### src/rtl/id_ex_operand_stage_if.sv
// -----------------------------------------------------------------------------
// id_ex_operand_stage_if
// Bundle of all signals between decode, the ID/EX operand stage, the execute
// ALU and the two forwarding sources (EX/MEM and MEM/WB).
//
// Parameters:
//   DATA_WIDTH     operand/result width
//   REG_ADDR_WIDTH register-file index width
//
// Modports:
//   master : surrounding pipeline (decode, forward sources, execute)
//   slave  : the ID/EX operand stage itself
// -----------------------------------------------------------------------------
interface id_ex_operand_stage_if #(
   parameter int DATA_WIDTH     = 32,
   parameter int REG_ADDR_WIDTH = 5
);
   // decode side
   logic                      in_valid;
   logic                      in_ready;
   logic [DATA_WIDTH-1:0]     in_rs1_data;
   logic [DATA_WIDTH-1:0]     in_rs2_data;
   logic [REG_ADDR_WIDTH-1:0] in_rs1_addr;
   logic [REG_ADDR_WIDTH-1:0] in_rs2_addr;
   logic [REG_ADDR_WIDTH-1:0] in_rd_addr;
   logic                      in_reg_write;
   logic                      in_use_imm;
   logic [DATA_WIDTH-1:0]     in_imm;
   logic [3:0]                in_alu_control;
   logic                      flush;

   // forward sources
   logic                      exmem_reg_write;
   logic [REG_ADDR_WIDTH-1:0] exmem_rd_addr;
   logic [DATA_WIDTH-1:0]     exmem_result;
   logic                      memwb_reg_write;
   logic [REG_ADDR_WIDTH-1:0] memwb_rd_addr;
   logic [DATA_WIDTH-1:0]     memwb_result;

   // execute side
   logic                      out_valid;
   logic                      out_ready;
   logic [DATA_WIDTH-1:0]     out_rs1;
   logic [DATA_WIDTH-1:0]     out_rs2;
   logic [3:0]                out_alu_control;
   logic [REG_ADDR_WIDTH-1:0] out_rd_addr;
   logic                      out_reg_write;
   logic                      out_illegal;

   modport master (
      output in_valid, in_rs1_data, in_rs2_data, in_rs1_addr, in_rs2_addr,
             in_rd_addr, in_reg_write, in_use_imm, in_imm, in_alu_control, flush,
             exmem_reg_write, exmem_rd_addr, exmem_result,
             memwb_reg_write, memwb_rd_addr, memwb_result,
             out_ready,
      input  in_ready, out_valid, out_rs1, out_rs2, out_alu_control,
             out_rd_addr, out_reg_write, out_illegal
   );

   modport slave (
      input  in_valid, in_rs1_data, in_rs2_data, in_rs1_addr, in_rs2_addr,
             in_rd_addr, in_reg_write, in_use_imm, in_imm, in_alu_control, flush,
             exmem_reg_write, exmem_rd_addr, exmem_result,
             memwb_reg_write, memwb_rd_addr, memwb_result,
             out_ready,
      output in_ready, out_valid, out_rs1, out_rs2, out_alu_control,
             out_rd_addr, out_reg_write, out_illegal
   );
endinterface

### src/rtl/id_ex_operand_stage.sv
// -----------------------------------------------------------------------------
// id_ex_operand_stage
// ID/EX pipeline register in front of the execute ALU. Captures decoded
// operands, destination and ALU opcode, resolves RAW hazards by forwarding
// from EX/MEM (priority) and MEM/WB, and presents the operands to the ALU
// through a valid/ready handshake. While the ALU stalls, held register
// operands keep tracking the forward sources so a producer that retires
// during the stall is not lost. Opcodes 4'hc..4'hf are replaced by 4'ha with
// the write-back suppressed and out_illegal raised.
//
// Ports:
//   clk    rising-edge clock
//   rst_n  synchronous active-low reset
//   bus    id_ex_operand_stage_if.slave (decode, forward sources, execute)
//   fwd_exmem_count / fwd_memwb_count (only with ID_EX_FWD_COUNT_EN)
//          saturating 16-bit counts of capture/refresh cycles in which the
//          respective forward path supplied at least one operand
//
// Optional feature macro: ID_EX_FWD_COUNT_EN
// -----------------------------------------------------------------------------
module id_ex_operand_stage #(
   parameter int DATA_WIDTH     = 32,
   parameter int REG_ADDR_WIDTH = 5
) (
   input  logic                         clk,
   input  logic                         rst_n,
   id_ex_operand_stage_if.slave         bus
`ifdef ID_EX_FWD_COUNT_EN
   ,
   output logic [15:0]                  fwd_exmem_count,
   output logic [15:0]                  fwd_memwb_count
`endif
);

   typedef enum logic {
      ST_EMPTY = 1'b0,
      ST_FULL  = 1'b1
   } state_t;

   localparam logic [3:0] ALU_NOP = 4'ha;

   state_t                    r_state;
   state_t                    w_state_nxt;

   logic [DATA_WIDTH-1:0]     r_rs1;
   logic [DATA_WIDTH-1:0]     r_rs2;
   logic [3:0]                r_alu_control;
   logic [REG_ADDR_WIDTH-1:0] r_rd_addr;
   logic                      r_reg_write;
   logic                      r_illegal;
   logic [REG_ADDR_WIDTH-1:0] r_rs1_addr;
   logic [REG_ADDR_WIDTH-1:0] r_rs2_addr;
   logic                      r_use_imm;

   logic                      w_in_ready;
   logic                      w_load;
   logic                      w_hold;
   logic                      w_update;
   logic [REG_ADDR_WIDTH-1:0] w_rs1_addr;
   logic [REG_ADDR_WIDTH-1:0] w_rs2_addr;
   logic                      w_use_imm;
   logic [DATA_WIDTH-1:0]     w_rs1_base;
   logic [DATA_WIDTH-1:0]     w_rs2_base;
   logic                      w_rs1_ex;
   logic                      w_rs1_wb;
   logic                      w_rs2_ex;
   logic                      w_rs2_wb;
   logic [DATA_WIDTH-1:0]     w_rs1_val;
   logic [DATA_WIDTH-1:0]     w_rs2_val;
   logic                      w_legal;

   // A forward source matches only a real write to a non-zero register.
   function automatic logic f_hit(input logic                      we,
                                  input logic [REG_ADDR_WIDTH-1:0] rd,
                                  input logic [REG_ADDR_WIDTH-1:0] src);
      return we && (rd == src) && (src != '0);
   endfunction

   always_comb begin
      w_in_ready = (r_state == ST_EMPTY) || bus.out_ready;
      // flush wins over a simultaneous load regardless of in_ready
      w_load     = bus.in_valid && w_in_ready && !bus.flush;
      w_hold     = (r_state == ST_FULL) && !bus.out_ready && !bus.flush;
      w_update   = w_load || w_hold;

      // Same forwarding network serves capture (new addresses) and hold
      // refresh (stored addresses); on refresh a miss keeps the held value.
      w_rs1_addr = w_load ? bus.in_rs1_addr : r_rs1_addr;
      w_rs2_addr = w_load ? bus.in_rs2_addr : r_rs2_addr;
      w_use_imm  = w_load ? bus.in_use_imm  : r_use_imm;
      w_rs1_base = w_load ? bus.in_rs1_data : r_rs1;
      w_rs2_base = w_load ? (bus.in_use_imm ? bus.in_imm : bus.in_rs2_data) : r_rs2;

      w_rs1_ex   = f_hit(bus.exmem_reg_write, bus.exmem_rd_addr, w_rs1_addr);
      w_rs1_wb   = f_hit(bus.memwb_reg_write, bus.memwb_rd_addr, w_rs1_addr) && !w_rs1_ex;
      w_rs2_ex   = f_hit(bus.exmem_reg_write, bus.exmem_rd_addr, w_rs2_addr) && !w_use_imm;
      w_rs2_wb   = f_hit(bus.memwb_reg_write, bus.memwb_rd_addr, w_rs2_addr) && !w_use_imm
                   && !w_rs2_ex;

      w_rs1_val  = w_rs1_ex ? bus.exmem_result : (w_rs1_wb ? bus.memwb_result : w_rs1_base);
      w_rs2_val  = w_rs2_ex ? bus.exmem_result : (w_rs2_wb ? bus.memwb_result : w_rs2_base);

      w_legal    = (bus.in_alu_control <= 4'hb);
   end

   // FSM next state
   always_comb begin
      w_state_nxt = r_state;
      if (bus.flush) begin
         w_state_nxt = ST_EMPTY;
      end else begin
         case (r_state)
            ST_EMPTY: if (w_load) w_state_nxt = ST_FULL;
            ST_FULL:  if (bus.out_ready) w_state_nxt = w_load ? ST_FULL : ST_EMPTY;
            default:  w_state_nxt = ST_EMPTY;
         endcase
      end
   end

   always_ff @(posedge clk) begin
      if (!rst_n) r_state <= ST_EMPTY;
      else        r_state <= w_state_nxt;
   end

   // ID/EX register boundary
   always_ff @(posedge clk) begin
      if (!rst_n) begin
         r_rs1         <= '0;
         r_rs2         <= '0;
         r_alu_control <= ALU_NOP;
         r_rd_addr     <= '0;
         r_reg_write   <= 1'b0;
         r_illegal     <= 1'b0;
         r_rs1_addr    <= '0;
         r_rs2_addr    <= '0;
         r_use_imm     <= 1'b0;
      end else begin
         if (w_update) begin
            r_rs1 <= w_rs1_val;
            r_rs2 <= w_rs2_val;
         end
         if (w_load) begin
            r_rs1_addr    <= bus.in_rs1_addr;
            r_rs2_addr    <= bus.in_rs2_addr;
            r_use_imm     <= bus.in_use_imm;
            r_rd_addr     <= bus.in_rd_addr;
            r_alu_control <= w_legal ? bus.in_alu_control : ALU_NOP;
            r_reg_write   <= w_legal && bus.in_reg_write;
            r_illegal     <= !w_legal;
         end else if (bus.flush) begin
            r_reg_write   <= 1'b0;
         end
      end
   end

`ifdef ID_EX_FWD_COUNT_EN
   logic [15:0] r_fwd_exmem_cnt;
   logic [15:0] r_fwd_memwb_cnt;

   always_ff @(posedge clk) begin
      if (!rst_n) begin
         r_fwd_exmem_cnt <= '0;
         r_fwd_memwb_cnt <= '0;
      end else if (w_update) begin
         if ((w_rs1_ex || w_rs2_ex) && (r_fwd_exmem_cnt != 16'hffff))
            r_fwd_exmem_cnt <= r_fwd_exmem_cnt + 16'd1;
         if ((w_rs1_wb || w_rs2_wb) && (r_fwd_memwb_cnt != 16'hffff))
            r_fwd_memwb_cnt <= r_fwd_memwb_cnt + 16'd1;
      end
   end

   assign fwd_exmem_count = r_fwd_exmem_cnt;
   assign fwd_memwb_count = r_fwd_memwb_cnt;
`endif

   assign bus.in_ready        = w_in_ready;
   assign bus.out_valid       = (r_state == ST_FULL);
   assign bus.out_rs1         = r_rs1;
   assign bus.out_rs2         = r_rs2;
   assign bus.out_alu_control = r_alu_control;
   assign bus.out_rd_addr     = r_rd_addr;
   assign bus.out_reg_write   = r_reg_write;
   assign bus.out_illegal     = r_illegal;

endmodule

### src/flat_wrapper.sv
// flat-port wrapper written by rule: the top's interface ports become plain ports
module id_ex_operand_stage_flat 
#(
   parameter int DATA_WIDTH     = 32,
   parameter int REG_ADDR_WIDTH = 5
)
  (clk, rst_n, bus_in_valid, bus_in_rs1_data, bus_in_rs2_data, bus_in_rs1_addr, bus_in_rs2_addr, bus_in_rd_addr, bus_in_reg_write, bus_in_use_imm, bus_in_imm, bus_in_alu_control, bus_flush, bus_exmem_reg_write, bus_exmem_rd_addr, bus_exmem_result, bus_memwb_reg_write, bus_memwb_rd_addr, bus_memwb_result, bus_out_ready, bus_in_ready, bus_out_valid, bus_out_rs1, bus_out_rs2, bus_out_alu_control, bus_out_rd_addr, bus_out_reg_write, bus_out_illegal);
  id_ex_operand_stage_if #(.DATA_WIDTH(DATA_WIDTH), .REG_ADDR_WIDTH(REG_ADDR_WIDTH)) bus_i ();
  input  logic clk;
  input  logic rst_n;
  input wire logic [$bits(bus_i.in_valid)-1:0] bus_in_valid;
  input wire logic [$bits(bus_i.in_rs1_data)-1:0] bus_in_rs1_data;
  input wire logic [$bits(bus_i.in_rs2_data)-1:0] bus_in_rs2_data;
  input wire logic [$bits(bus_i.in_rs1_addr)-1:0] bus_in_rs1_addr;
  input wire logic [$bits(bus_i.in_rs2_addr)-1:0] bus_in_rs2_addr;
  input wire logic [$bits(bus_i.in_rd_addr)-1:0] bus_in_rd_addr;
  input wire logic [$bits(bus_i.in_reg_write)-1:0] bus_in_reg_write;
  input wire logic [$bits(bus_i.in_use_imm)-1:0] bus_in_use_imm;
  input wire logic [$bits(bus_i.in_imm)-1:0] bus_in_imm;
  input wire logic [$bits(bus_i.in_alu_control)-1:0] bus_in_alu_control;
  input wire logic [$bits(bus_i.flush)-1:0] bus_flush;
  input wire logic [$bits(bus_i.exmem_reg_write)-1:0] bus_exmem_reg_write;
  input wire logic [$bits(bus_i.exmem_rd_addr)-1:0] bus_exmem_rd_addr;
  input wire logic [$bits(bus_i.exmem_result)-1:0] bus_exmem_result;
  input wire logic [$bits(bus_i.memwb_reg_write)-1:0] bus_memwb_reg_write;
  input wire logic [$bits(bus_i.memwb_rd_addr)-1:0] bus_memwb_rd_addr;
  input wire logic [$bits(bus_i.memwb_result)-1:0] bus_memwb_result;
  input wire logic [$bits(bus_i.out_ready)-1:0] bus_out_ready;
  output wire logic [$bits(bus_i.in_ready)-1:0] bus_in_ready;
  output wire logic [$bits(bus_i.out_valid)-1:0] bus_out_valid;
  output wire logic [$bits(bus_i.out_rs1)-1:0] bus_out_rs1;
  output wire logic [$bits(bus_i.out_rs2)-1:0] bus_out_rs2;
  output wire logic [$bits(bus_i.out_alu_control)-1:0] bus_out_alu_control;
  output wire logic [$bits(bus_i.out_rd_addr)-1:0] bus_out_rd_addr;
  output wire logic [$bits(bus_i.out_reg_write)-1:0] bus_out_reg_write;
  output wire logic [$bits(bus_i.out_illegal)-1:0] bus_out_illegal;
  assign bus_i.in_valid = bus_in_valid;
  assign bus_i.in_rs1_data = bus_in_rs1_data;
  assign bus_i.in_rs2_data = bus_in_rs2_data;
  assign bus_i.in_rs1_addr = bus_in_rs1_addr;
  assign bus_i.in_rs2_addr = bus_in_rs2_addr;
  assign bus_i.in_rd_addr = bus_in_rd_addr;
  assign bus_i.in_reg_write = bus_in_reg_write;
  assign bus_i.in_use_imm = bus_in_use_imm;
  assign bus_i.in_imm = bus_in_imm;
  assign bus_i.in_alu_control = bus_in_alu_control;
  assign bus_i.flush = bus_flush;
  assign bus_i.exmem_reg_write = bus_exmem_reg_write;
  assign bus_i.exmem_rd_addr = bus_exmem_rd_addr;
  assign bus_i.exmem_result = bus_exmem_result;
  assign bus_i.memwb_reg_write = bus_memwb_reg_write;
  assign bus_i.memwb_rd_addr = bus_memwb_rd_addr;
  assign bus_i.memwb_result = bus_memwb_result;
  assign bus_i.out_ready = bus_out_ready;
  assign bus_in_ready = bus_i.in_ready;
  assign bus_out_valid = bus_i.out_valid;
  assign bus_out_rs1 = bus_i.out_rs1;
  assign bus_out_rs2 = bus_i.out_rs2;
  assign bus_out_alu_control = bus_i.out_alu_control;
  assign bus_out_rd_addr = bus_i.out_rd_addr;
  assign bus_out_reg_write = bus_i.out_reg_write;
  assign bus_out_illegal = bus_i.out_illegal;
  id_ex_operand_stage #(.DATA_WIDTH(DATA_WIDTH), .REG_ADDR_WIDTH(REG_ADDR_WIDTH)) u_core (.clk(clk), .rst_n(rst_n), .bus(bus_i));
endmodule
### config.mk
export PLATFORM = asap7
export DESIGN_NAME = id_ex_operand_stage_flat
export DESIGN_NICKNAME = d
export VERILOG_FILES = /design/src/rtl/id_ex_operand_stage_if.sv /design/src/rtl/id_ex_operand_stage.sv /design/src/flat_wrapper.sv
export SDC_FILE = /design/constraint.sdc
export NUM_CORES = 1
export LEC_CHECK = 0
export BUFFER_PORTS_ARGS = -buffer_cell BUFx2_ASAP7_75t_R
export CELL_PAD_IN_SITES_DETAIL_PLACEMENT = 0
export CELL_PAD_IN_SITES_GLOBAL_PLACEMENT = 1
export CORE_MARGIN = 1
export CORE_UTILIZATION = 35
export CORNER = WC
export CTS_CLUSTER_DIAMETER = 25
export DETAILED_ROUTE_END_ITERATION = 10
export GPL_TIMING_DRIVEN = 0
export PLACE_DENSITY_LB_ADDON = 0.1
export SLEW_MARGIN = 25
export SYNTH_ARGS = -nofsm -noshare
export SYNTH_HDL_FRONTEND = slang
export SYNTH_SLANG_ARGS = --single-unit
### constraint.sdc
# times in ps, capacitances in fF
create_clock -name clk -period 570 [get_ports clk]
set_input_delay 28.5 -clock clk [delete_from_list [all_inputs] [get_ports clk]]
set_output_delay 28.5 -clock clk [all_outputs]
set_load 1 [all_outputs]
# Word-level counts from Yosys, hierarchy flattened

Index checks and enable logic that the tools add are counted.

Register bits: 87
Output and inout port bits: 77
Word-level logic and storage cells: 66

$lt $le $gt $ge: 1
Eq/ne operators: 4
Mux-type cells: 16
Bitwise logic cells: 2
Reductions and logical operators: 33

Operators by type and width:

| kind                 | number |
|---|---|
| $mux W32             | 7 |
| $eq A5 B5 Y1         | 4 |
| $logic_and A1 B1 Y1  | 17 |
| $mux W5              | 2 |
| $reduce_bool A5 Y1   | 2 |
| $logic_not A1 Y1     | 6 |
| $reduce_bool A3 Y1   | 2 |
| $mux W1              | 5 |
| $le A4 B4 Y1 const B | 1 |
| $mux W4              | 1 |
| $reduce_and A2 Y1    | 2 |
| $logic_or A1 B1 Y1   | 2 |
| $not A1 Y1           | 2 |
| $pmux W1 S2          | 1 |
| $reduce_bool A2 Y1   | 1 |
| $reduce_or A2 Y1     | 1 |

# Logic depth before layout (Yosys ltp)

Gate-level depths: netlist (run 1).

Depth after elaboration: 13
Mapped depth: 13

# Least setup slack after synthesis (run 1)

No wires, ideal clock.

Kind: register to register
Start: reg u_core.r_state, in the netlist u_core.bus.out_valid
End: reg u_core.r_rs1[10], in the netlist u_core.bus.out_rs1[10]
Data arrival time: 585.0 ps
Path slack: -42.3 ps
Cell stages (with the launch flop): 12
Clock period less this slack: 612.3 ps
Cell sequence: DFFHQNx1 -> NOR2x2 -> BUFx6f -> OR4x1 -> OA211x2 -> NAND2x1 -> AND5x1 -> BUFx3 -> BUFx2 -> AO221x1 -> AO32x1 -> BUFx3

Cells in the longest elaborated chain, start to end: 12
Elaborated cells on any way between the ends: 21
Classes of those cells: eq/ne: 2; mux: 3; bitwise: 1; reduce/logical: 15

RTL lines:

| item                                                                   | line                       | source |
|---|---|---|
| start: declaration                                                     | id_ex_operand_stage.sv:42  | `state_t r_state;` |
| start signal: assignment                                               | id_ex_operand_stage.sv:122 | `else r_state <= w_state_nxt;` |
| $not A1 Y1                                                             | id_ex_operand_stage.sv:80  | `w_in_ready = (r_state == ST_EMPTY) \|\| bus.out_ready;` |
| $logic_or A1 B1 Y1                                                     | id_ex_operand_stage.sv:80  |  |
| $logic_and A1 B1 Y1 (2 in series)                                      | id_ex_operand_stage.sv:82  | `w_load = bus.in_valid && w_in_ready && !bus.flush;` |
| $mux W5                                                                | id_ex_operand_stage.sv:88  | `w_rs1_addr = w_load ? bus.in_rs1_addr : r_rs1_addr;` |
| $eq A5 B5 Y1                                                           | id_ex_operand_stage.sv:76  | `return we && (rd == src) && (src != '0);` |
| $logic_and A1 B1 Y1 (2 in series)                                      | id_ex_operand_stage.sv:76  |  |
| $logic_not A1 Y1                                                       | id_ex_operand_stage.sv:95  | `w_rs1_wb = f_hit(bus.memwb_reg_write, bus.memwb_rd_addr, w_rs1_addr) && !w_rs1_ex;` |
| $logic_and A1 B1 Y1                                                    | id_ex_operand_stage.sv:95  |  |
| $reduce_bool A3 Y1 (no source line) / $mux W32 (equally long branches) | -                          |  |
| $reduce_and A2 Y1 (no source line) / $mux W32 (equally long branches)  | -                          |  |
| end signal: assignment                                                 | id_ex_operand_stage.sv:139 | `r_rs1 <= w_rs1_val;` |
| end: declaration                                                       | id_ex_operand_stage.sv:45  | `logic [DATA_WIDTH-1:0] r_rs1;` |

Several ways; a longest one is shown, not always the timed one.
A chain may end at the register's enable or synchronous reset.

# Worst setup path after layout (run 1)

Start: reg u_core.r_state, in the netlist u_core.bus.out_valid
End: reg u_core.r_rs1[15], in the netlist u_core.bus.out_rs1[15]

The elaborated chain is that of the path after synthesis.

==> results of run 1 <==
[worst max-delay path by stage]
stage / from / end / slack [ps] / cells past startpoint
5_1_grt: u_core.bus.out_valid / u_core.bus.out_rs1[0] / -78 / 10
3_3_place_gp: u_core.bus.out_valid / u_core.bus.out_rs1[27] / -122 / 11
2_1_floorplan: u_core.bus.out_valid / u_core.bus.out_rs1[0] / -29 / 10
3_5_place_dp: u_core.bus.out_valid / u_core.bus.out_rs1[21] / -115 / 11
6_report: u_core.bus.out_valid / u_core.bus.out_rs1[15] / -63 / 10
4_1_cts: u_core.bus.out_valid / u_core.bus.out_rs1[2] / -61 / 10
[flip-flops by register name, indices dropped and copies added (netlist names)]
| register | cells |
|---|---|
| u_core.bus.out_alu_control | 4 |
| u_core.bus.out_illegal | 1 |
| u_core.bus.out_rd_addr | 5 |
| u_core.bus.out_reg_write | 1 |
| u_core.bus.out_rs1 | 32 |
| u_core.bus.out_rs2 | 32 |
| u_core.bus.out_valid | 1 |
| u_core.r_rs1_addr | 5 |
| u_core.r_rs2_addr | 5 |
| u_core.r_use_imm | 1 |
[cells by family after synthesis]
kind of cell | share of synthesized area
AO/OA/AOI/OAI | 0.353
XOR/XNOR | 0.0217
buffers and inverters | 0.151
flip-flops | 0.245
AND/OR/NAND/NOR | 0.229
[power by group through the flow]
stage                     Combinational (mW)  Clock [mW]  Sequential (mW)
after floorplan                       0.0959           0            0.164
after global placement                 0.142           0            0.165
after detailed placement               0.142           0            0.165
after CTS                              0.159       0.108            0.159
after global routing                   0.169       0.112            0.159
final                                  0.162       0.107            0.159
[worst max-delay path, cell delays in order, from the launching register on]
cell	delay, ps
DFFHQNx1	101
NOR2x2	34
BUFx6f	36
OR4x1	70
OA211x2	69
AND2x2	36
OR5x2	83
AO32x2	83
BUFx6f	43
AO32x1	47
BUFx3	28
[per-layer routing]
metal  global-route usage  share of wire
M7                      0              0
M6                      0              0
M5                 0.0347          0.049
M4                 0.0336          0.098
M3                  0.237           0.47
M2                  0.265           0.39
[cell type report]
| type | instances | share of cell area |
|---|---|---|
| Buffer | 112 | 0.0784 |
| Tap cell | 126 | 0.0257 |
| Inverter | 128 | 0.0396 |
| Sequential cell | 87 | 0.177 |
| Clock buffer | 11 | 0.0109 |
| Timing Repair Buffer | 409 | 0.221 |
| Multi-Input combinational cell | 538 | 0.441 |
| Clock inverter | 5 | 0.00530 |
[synthesized netlist by cell type (10+ instances only)]
cell type / number / area [um^2]
OA211x2: 32 / 3.73
AO32x1: 33 / 3.85
OR4x1: 10 / 1.02
OA21x2: 12 / 1.22
AND3x1: 50 / 4.37
AO31x2: 18 / 4.20
AND2x2: 45 / 3.94
AO221x1: 33 / 4.81
OA31x2: 10 / 2.19
XNOR2x2: 10 / 1.60
AOI221x1: 27 / 5.51
INVx1: 126 / 5.51
OR5x1: 36 / 4.20
OAI21x1: 27 / 3.15
DFFHQNx1: 87 / 25.4
AO21x1: 78 / 6.82
BUFx2: 71 / 5.18
OR2x2: 19 / 1.66
NAND2x1: 56 / 4.90
BUFx3: 37 / 3.24
[stage by stage]
step / total power, mW / setup TNS, ps
2_1_floorplan: 0.260 / -1126
3_3_place_gp: 0.307 / -6329
3_5_place_dp: 0.306 / -5954
4_1_cts: 0.426 / -2996
5_1_grt: 0.441 / -4197
6_report: 0.427 / -3122
[timing repair]
action,in CTS,in global routing
setup buffers,40,15
hold buffers,75,0
setup endpoints to repair,64,64
pin swaps,27,44
gates cloned,6,2
resized for setup,88,22
endpoints found under the hold margin,40,0
==> run summary, run 1 <==
Status -> finished with violations
Failing checks -> negative setup slack
CP required -> 670 ps
Final wirelength -> 3.70 mm
Peak supply drop -> 1.00 mV
Router iterations before antenna repair -> 6
RSZ-0062 raised after global routing -> yes
M2 WL -> 1.43 mm
F_max -> 1.58 GHz
Largest net degree at the start of global routing -> 17
Most frequent cells in the layout -> BUFx2, INVx1, DFFHQNx1, AO21x1, NAND2x1
Setup WS pre-CTS -> -115 ps
Initial Util -> 0.355
Slew Limit Headroom -> 0.585
CTS Buf Count -> 9
Die width -> 19.2 um
Via count -> 10200
DP HPWL -> 2.81 mm
Avg WL per Cell -> 2.61 um
Final worst-path cycle share -> 1.11
Syn Area/Cell -> 0.119 um^2
Worst-Skew Late Latency -> 101 ps
Clock root buffer -> BUFx4
I/O Buffers -> 273
Hold path depth -> 4
Global-route wire length before repair -> 5.28 mm
Synthesized flop and latch total -> 87
Storage element area -> 25.4 um^2
Iter 0 DRT Violations -> 177
Top_reg_cell synth -> DFFHQNx1
FF-to-FF path depth -> 10
Comb pwr share -> 0.379
GR Util All Layers -> 0.117
Internal power -> 287 uW
Inst Count DP -> 1271
# rows -> 63
Worst r2r src -> u_core.bus.out_valid
Net Sw Power -> 138 uW
Wire length on M3 -> 1.73 mm
Multi-input gate area -> 63.1 um^2
Portion of total power attributed to sequential cells -> 0.372
Final WS setup -> -62.8 ps
Core ar. -> 291 um^2
Crit path launch type -> flop
Remaining Overflow, GRT -> 0
Data arrival, critical path -> 733 ps
Util after Layout -> 0.491
Netlist cell types -> 37
Final worst path period need -> 633 ps
Max Cap Viol -> 0
Commonest non-fill, non-tap cell in the layout -> BUFx2
Post-Syn Area -> 103 um^2
Clock-pin slew on the worst setup and hold paths -> 48 ps
Worst hold-check path type -> in -> reg
M4 WL post-DR -> 361 um
Clock power frac -> 0.249
Worst-case hold slack -> 4.50 ps
Setup violators final -> 64
Leakage power -> 1850 nW
Worst reg2reg path endpoint -> u_core.bus.out_rs1[15]
CP endpoint kind -> flop
Peak fanout along the critical path -> 10
Sw frac -> 0.324
Number of clock sinks -> 87
Final Hold Viols -> 0
Design area -> 143 um^2
Slew @ Worst Pin -> 133 ps
Fillers -> 1684
Vias per cell -> 7.19
Power Dens Cells -> 2990 mW/mm^2
Post-DRT Antenna Nets -> 0
Hold Crit Endpoint -> u_core.bus.out_rs2[20]
# diodes -> 0
Placed Area -> 127 um^2
RePlAce Congestion -> 0.567
Flop2flop setup slack -> -63 ps
Io pins -> 275
Layout Nets -> 1483
Slew Limit Fails -> 0
CTS HTree Levels -> 3
DRC -> 0
Post-synth ARST share -> 0
Die Y -> 19.2 um
Hold_sp -> bus_memwb_result[20]
Synth Instances -> 872
Seq/Total Area, Yosys -> 0.245
Layout cell share with drive strength beyond 1 -> 0.545
Vias in the first global route -> 9522
CTS max path bufs -> 2
Non-Filler Instances -> 1416
Area growth syn-to-layout -> 38.2%
CTS tree -> done
Final clock skew -> 8.11 ps
Crit path kind -> reg -> reg
Die footprint -> 368 um^2
Total number of yosys warnings -> 1
Post-Syn Nets -> 1070
Note: power is estimated with default switching activity, not from simulation.
==> run 2, diff against run 1 <==
--- a/config.mk
+++ b/config.mk
@@ -5,7 +5,7 @@
 export SDC_FILE = /design/constraint.sdc
 export NUM_CORES = 1
 export LEC_CHECK = 0
-export BUFFER_PORTS_ARGS = -buffer_cell BUFx2_ASAP7_75t_R
+export BUFFER_PORTS_ARGS = -buffer_cell BUFx3_ASAP7_75t_R
 export CELL_PAD_IN_SITES_DETAIL_PLACEMENT = 0
 export CELL_PAD_IN_SITES_GLOBAL_PLACEMENT = 1
 export CORE_MARGIN = 1
==> constraint.sdc (replaced) <==
# times in ps, capacitances in fF
create_clock -name clk -period 705 [get_ports clk]
set_input_delay 35.25 -clock clk [delete_from_list [all_inputs] [get_ports clk]]
set_output_delay 35.25 -clock clk [all_outputs]
set_load 1 [all_outputs]
==> run 2 against run 1 <==
Effect of this change:
- clock skew decreased by 0.55 ps
- total power decreased by 22%
- the run now ends clean
- critical path type unchanged
- register-to-register slack better by 84 ps
- first-iteration DRC count rose by 31%
==> run summary, run 2 (same netlist as run 1, synthesis figures left out) <==
Final worst-path cycle share -> 0.969
Final wirelength -> 3.60 mm
Layout Nets -> 1414
Vias per cell -> 7.49
Final Hold Viols -> 0
Slew Limit Fails -> 0
Avg WL per Cell -> 2.67 um
Setup violators final -> 0
CTS HTree Levels -> 3
Setup_tns -> 0 ps
Hold path depth -> 4
Area growth syn-to-layout -> 32.6%
Most frequent cells in the layout -> BUFx3, BUFx2, INVx1, DFFHQNx1, AO21x1
CTS Buf Count -> 9
Via count -> 10100
Crit path launch type -> flop
Design area -> 137 um^2
M2 WL -> 1.41 mm
CTS max path bufs -> 2
# diodes -> 0
Setup WS pre-CTS -> 13.4 ps
Die footprint -> 368 um^2
RePlAce Congestion -> 0.551
Max Cap Viol -> 0
GR Util All Layers -> 0.115
Number of clock sinks -> 87
CP endpoint kind -> flop
Slew Limit Headroom -> 0.581
Layout cell share with drive strength beyond 1 -> 0.511
Peak supply drop -> 0.858 mV
Final WS setup -> 21.6 ps
Fillers -> 1670
Util after Layout -> 0.471
Core ar. -> 291 um^2
Peak fanout along the critical path -> 10
F_max -> 1.46 GHz
DP HPWL -> 2.83 mm
Post-DRT Antenna Nets -> 0
DRC -> 0
Io pins -> 275
# rows -> 63
Leakage power -> 1750 nW
RSZ-0062 raised after global routing -> no
Power Dens Cells -> 2430 mW/mm^2
Iter 0 DRT Violations -> 232
Final worst path period need -> 683 ps
Die Y -> 19.2 um
Placed Area -> 131 um^2
Wire length on M3 -> 1.67 mm
Initial Util -> 0.355
I/O Buffers -> 273
Remaining Overflow, GRT -> 0
Global-route wire length before repair -> 5.16 mm
Vias in the first global route -> 9159
CTS tree -> done
Data arrival, critical path -> 783 ps
Non-Filler Instances -> 1346
CP required -> 804 ps
Slew @ Worst Pin -> 134 ps
Router iterations before antenna repair -> 4
Worst hold-check path type -> in -> reg
Flop2flop setup slack -> 22 ps
Commonest non-fill, non-tap cell in the layout -> BUFx3
Die width -> 19.2 um
FF-to-FF path depth -> 11
Clock root buffer -> BUFx4
Crit path kind -> reg -> reg
M4 WL post-DR -> 324 um
Inst Count DP -> 1271
Clock-pin slew on the worst setup and hold paths -> 44 ps
Status -> complete, no violations
Final clock skew -> 7.56 ps
Worst-Skew Late Latency -> 99 ps
Largest net degree at the start of global routing -> 15
## run 2: worst max-delay path, cell delays in order (launching register included)
cell and delay (ps):
DFFHQNx1 99, NOR2x2 34, BUFx6f 39, OR4x1 79, OA211x2 73, NAND2x1 31
AND5x1 86, BUFx3 57, BUFx2 73, NAND2x1 26, AO32x1 51, BUFx3 28
## run 2: cell type report
| class | count | area (um^2) | share of cell area |
|---|---|---|---|
| Buffer | 119 | 9.99 | 0.0728 |
| Clock buffer | 11 | 1.43 | 0.0104 |
| Clock inverter | 4 | 0.335 | 0.00244 |
| Inverter | 128 | 5.64 | 0.0411 |
| Multi-Input combinational cell | 538 | 62.5 | 0.456 |
| Sequential cell | 87 | 25.4 | 0.185 |
| Tap cell | 126 | 3.67 | 0.0268 |
| Timing Repair Buffer | 333 | 28.3 | 0.206 |
## run 2: what timing repair did
item | CTS | global route
hold endpoints to repair | 37 | 11
resized for setup | 0 | 4
hold buffers | 49 | 11
setup buffers | 0 | 0
setup endpoints to repair | 0 | 31
## run 2: path summary, 6_finish.rpt
kind,startpoint,end
worst max-delay path,u_core.bus.out_valid,u_core.bus.out_rs1[30]
worst min-delay path,bus_in_rs2_data[24],u_core.bus.out_rs2[24]
worst max register to register,u_core.bus.out_valid,u_core.bus.out_rs1[30]
worst min register to register,u_core.bus.out_rs2[31],u_core.bus.out_rs2[31]
## run 2: power breakdown
part           switching (mW)  total (mW)  internal (mW)
combinational          0.0570       0.127         0.0686
clock                  0.0448      0.0774         0.0326
sequential            0.00411       0.129          0.124
## run 2: stage by stage
stage,power (mW),hold slack (ps)
floorplan,0.210,47.7
global placement,0.255,76.5
detailed placement,0.255,76.3
CTS,0.333,0.0872
global route,0.344,0.828
finish,0.333,4.05
## run 2: layer usage
layer,track usage,part of all wire,vias to the layer above
M1,-,-,3810
M2,0.259,0.39,5398
M3,0.230,0.46,677
M4,0.0344,0.090,191
M5,0.0368,0.055,0
M6,0,0,0
M7,0,0,-
==> run 3, diff against run 2 <==
--- a/config.mk
+++ b/config.mk
@@ -11,6 +11,7 @@
 export CORE_MARGIN = 1
 export CORE_UTILIZATION = 35
 export CORNER = WC
+export CTS_BUF_LIST = BUFx16f_ASAP7_75t_R
 export CTS_CLUSTER_DIAMETER = 25
 export DETAILED_ROUTE_END_ITERATION = 10
 export GPL_TIMING_DRIVEN = 0
==> run 3 against run 2 <==
Effect of this change:
- critical endpoint is now u_core.bus.out_rs1[22]
- clock-buffer cell count down 1
- first-iteration DRC count up 3.4%
- register-to-register slack worse by 2 ps
==> run summary, run 3 (same netlist as run 1, synthesis figures left out) <==
Iter 0 DRT Violations -> 240
Clock root buffer -> BUFx16f
CTS HTree Levels -> 3
Power Dens Cells -> 2850 mW/mm^2
Status -> complete, no violations
Storage element area -> 25.4 um^2
M4 WL post-DR -> 335 um
Wire length on M3 -> 1.62 mm
DP HPWL -> 2.83 mm
CP endpoint kind -> flop
Io pins -> 275
Final wirelength -> 3.57 mm
Worst hold-check path type -> in -> reg
Peak fanout along the critical path -> 10
CTS max path bufs -> 2
Worst-Skew Late Latency -> 69 ps
Core ar. -> 291 um^2
Post CTS Setup Buffer Count -> 0
Vias in the first global route -> 8946
Hold-fix buffer count after cts -> 0
CP required -> 767 ps
CTS Buf Count -> 9
F_max -> 1.46 GHz
GR Util All Layers -> 0.114
# rows -> 63
Slew Limit Headroom -> 0.584
Slew @ Worst Pin -> 133 ps
Vias per cell -> 7.61
Clock-pin slew on the worst setup and hold paths -> 18 ps
Layout cell share with drive strength beyond 1 -> 0.484
Router iterations before antenna repair -> 4
Slew Limit Fails -> 0
Global-route wire length before repair -> 5.10 mm
Layout Nets -> 1354
Remaining Overflow, GRT -> 0
Crit path launch type -> flop
Peak supply drop -> 1.58 mV
CTS tree -> done
Max Cap Viol -> 0
DRC -> 0
# diodes -> 0
Area growth syn-to-layout -> 30.1%
Setup_tns -> 0 ps
Avg WL per Cell -> 2.78 um
Crit path kind -> reg -> reg
Data arrival, critical path -> 748 ps
Cts repair resizes -> 0
Setup violators final -> 0
M2 WL -> 1.39 mm
Most frequent cells in the layout -> BUFx3, INVx1, DFFHQNx1, AO21x1, BUFx2
Util after Layout -> 0.462
Commonest non-fill, non-tap cell in the layout -> BUFx3
Die Y -> 19.2 um
Final Power -> 383 uW
Die width -> 19.2 um
RSZ-0062 raised after global routing -> no
Number of clock sinks -> 87
I/O Buffers -> 273
Largest net degree at the start of global routing -> 15
Post-DRT Antenna Nets -> 0
Multi-input gate area -> 62.5 um^2
Final clock skew -> 5.96 ps
Final Hold Viols -> 0
Initial Util -> 0.355
Fillers -> 1686
Final worst path period need -> 685 ps
RePlAce Congestion -> 0.551
Leakage power -> 1740 nW
Final worst-path cycle share -> 0.972
Die footprint -> 368 um^2
Via count -> 9787
## run 3: cell count changes in the layout (fill, tap and decap cells not counted), sizes merged
| cell | previous run | this run |
|---|---|---|
| BUF | 463 | 402 |
| INV | 132 | 133 |
## run 3: layout make-up
cell class,count,area share
buffer,119,0.0741
timing repair buffer,273,0.177
inverter,128,0.0419
tap,126,0.0273
sequential,87,0.188
multi-input combinational,538,0.464
clock inverter,5,0.00282
clock buffer,10,0.0238
## run 3: final timing paths
check                                            start                     end  slack, ps  cells past startpoint
worst min-delay path                             rst_n    u_core.bus.out_valid          2                      2
worst min register to register  u_core.bus.out_rs2[31]  u_core.bus.out_rs2[31]         85                      1
worst max-delay path              u_core.bus.out_valid  u_core.bus.out_rs1[22]         20                     10
worst max register to register    u_core.bus.out_valid  u_core.bus.out_rs1[22]         20                     10
## run 3: routing by layer
| layer | vias to the layer above | global-route usage |
|---|---|---|
| M1 | 3690 | - |
| M5 | 2 | 0.0428 |
| M6 | 0 | 0 |
| M4 | 191 | 0.0381 |
| M3 | 695 | 0.224 |
| M2 | 5209 | 0.254 |
| M7 | - | 0 |
## run 3: critical path, cell delays in order, from the launching register on
cell,delay [ps]
DFFHQNx1,90
NOR2x2,34
BUFx6f,39
OR4x1,79
OA211x2,72
AND2x2,37
OR5x1,113
AO32x2,93
BUFx6f,42
AO32x1,46
BUFx3,27
## run 3: per-stage QoR
stage	cell area, um^2	worst slack (ps)	instances	hold WS, ps
5_1_grt	135	0.765	1286	0.931
4_1_cts	135	9.63	1286	0.498
3_5_place_dp	131	13.4	1271	76.3
6_report	135	19.5	1286	1.90
3_3_place_gp	131	13.1	1271	76.5
2_1_floorplan	103	92.7	872	47.7
## run 3: power breakdown
part           total, mW  leakage, nW  internal, mW  switching, mW
sequential         0.130          237         0.126        0.00410
combinational      0.122         1420        0.0653         0.0556
clock              0.131         76.4        0.0784         0.0524
total              0.383         1740         0.270          0.112
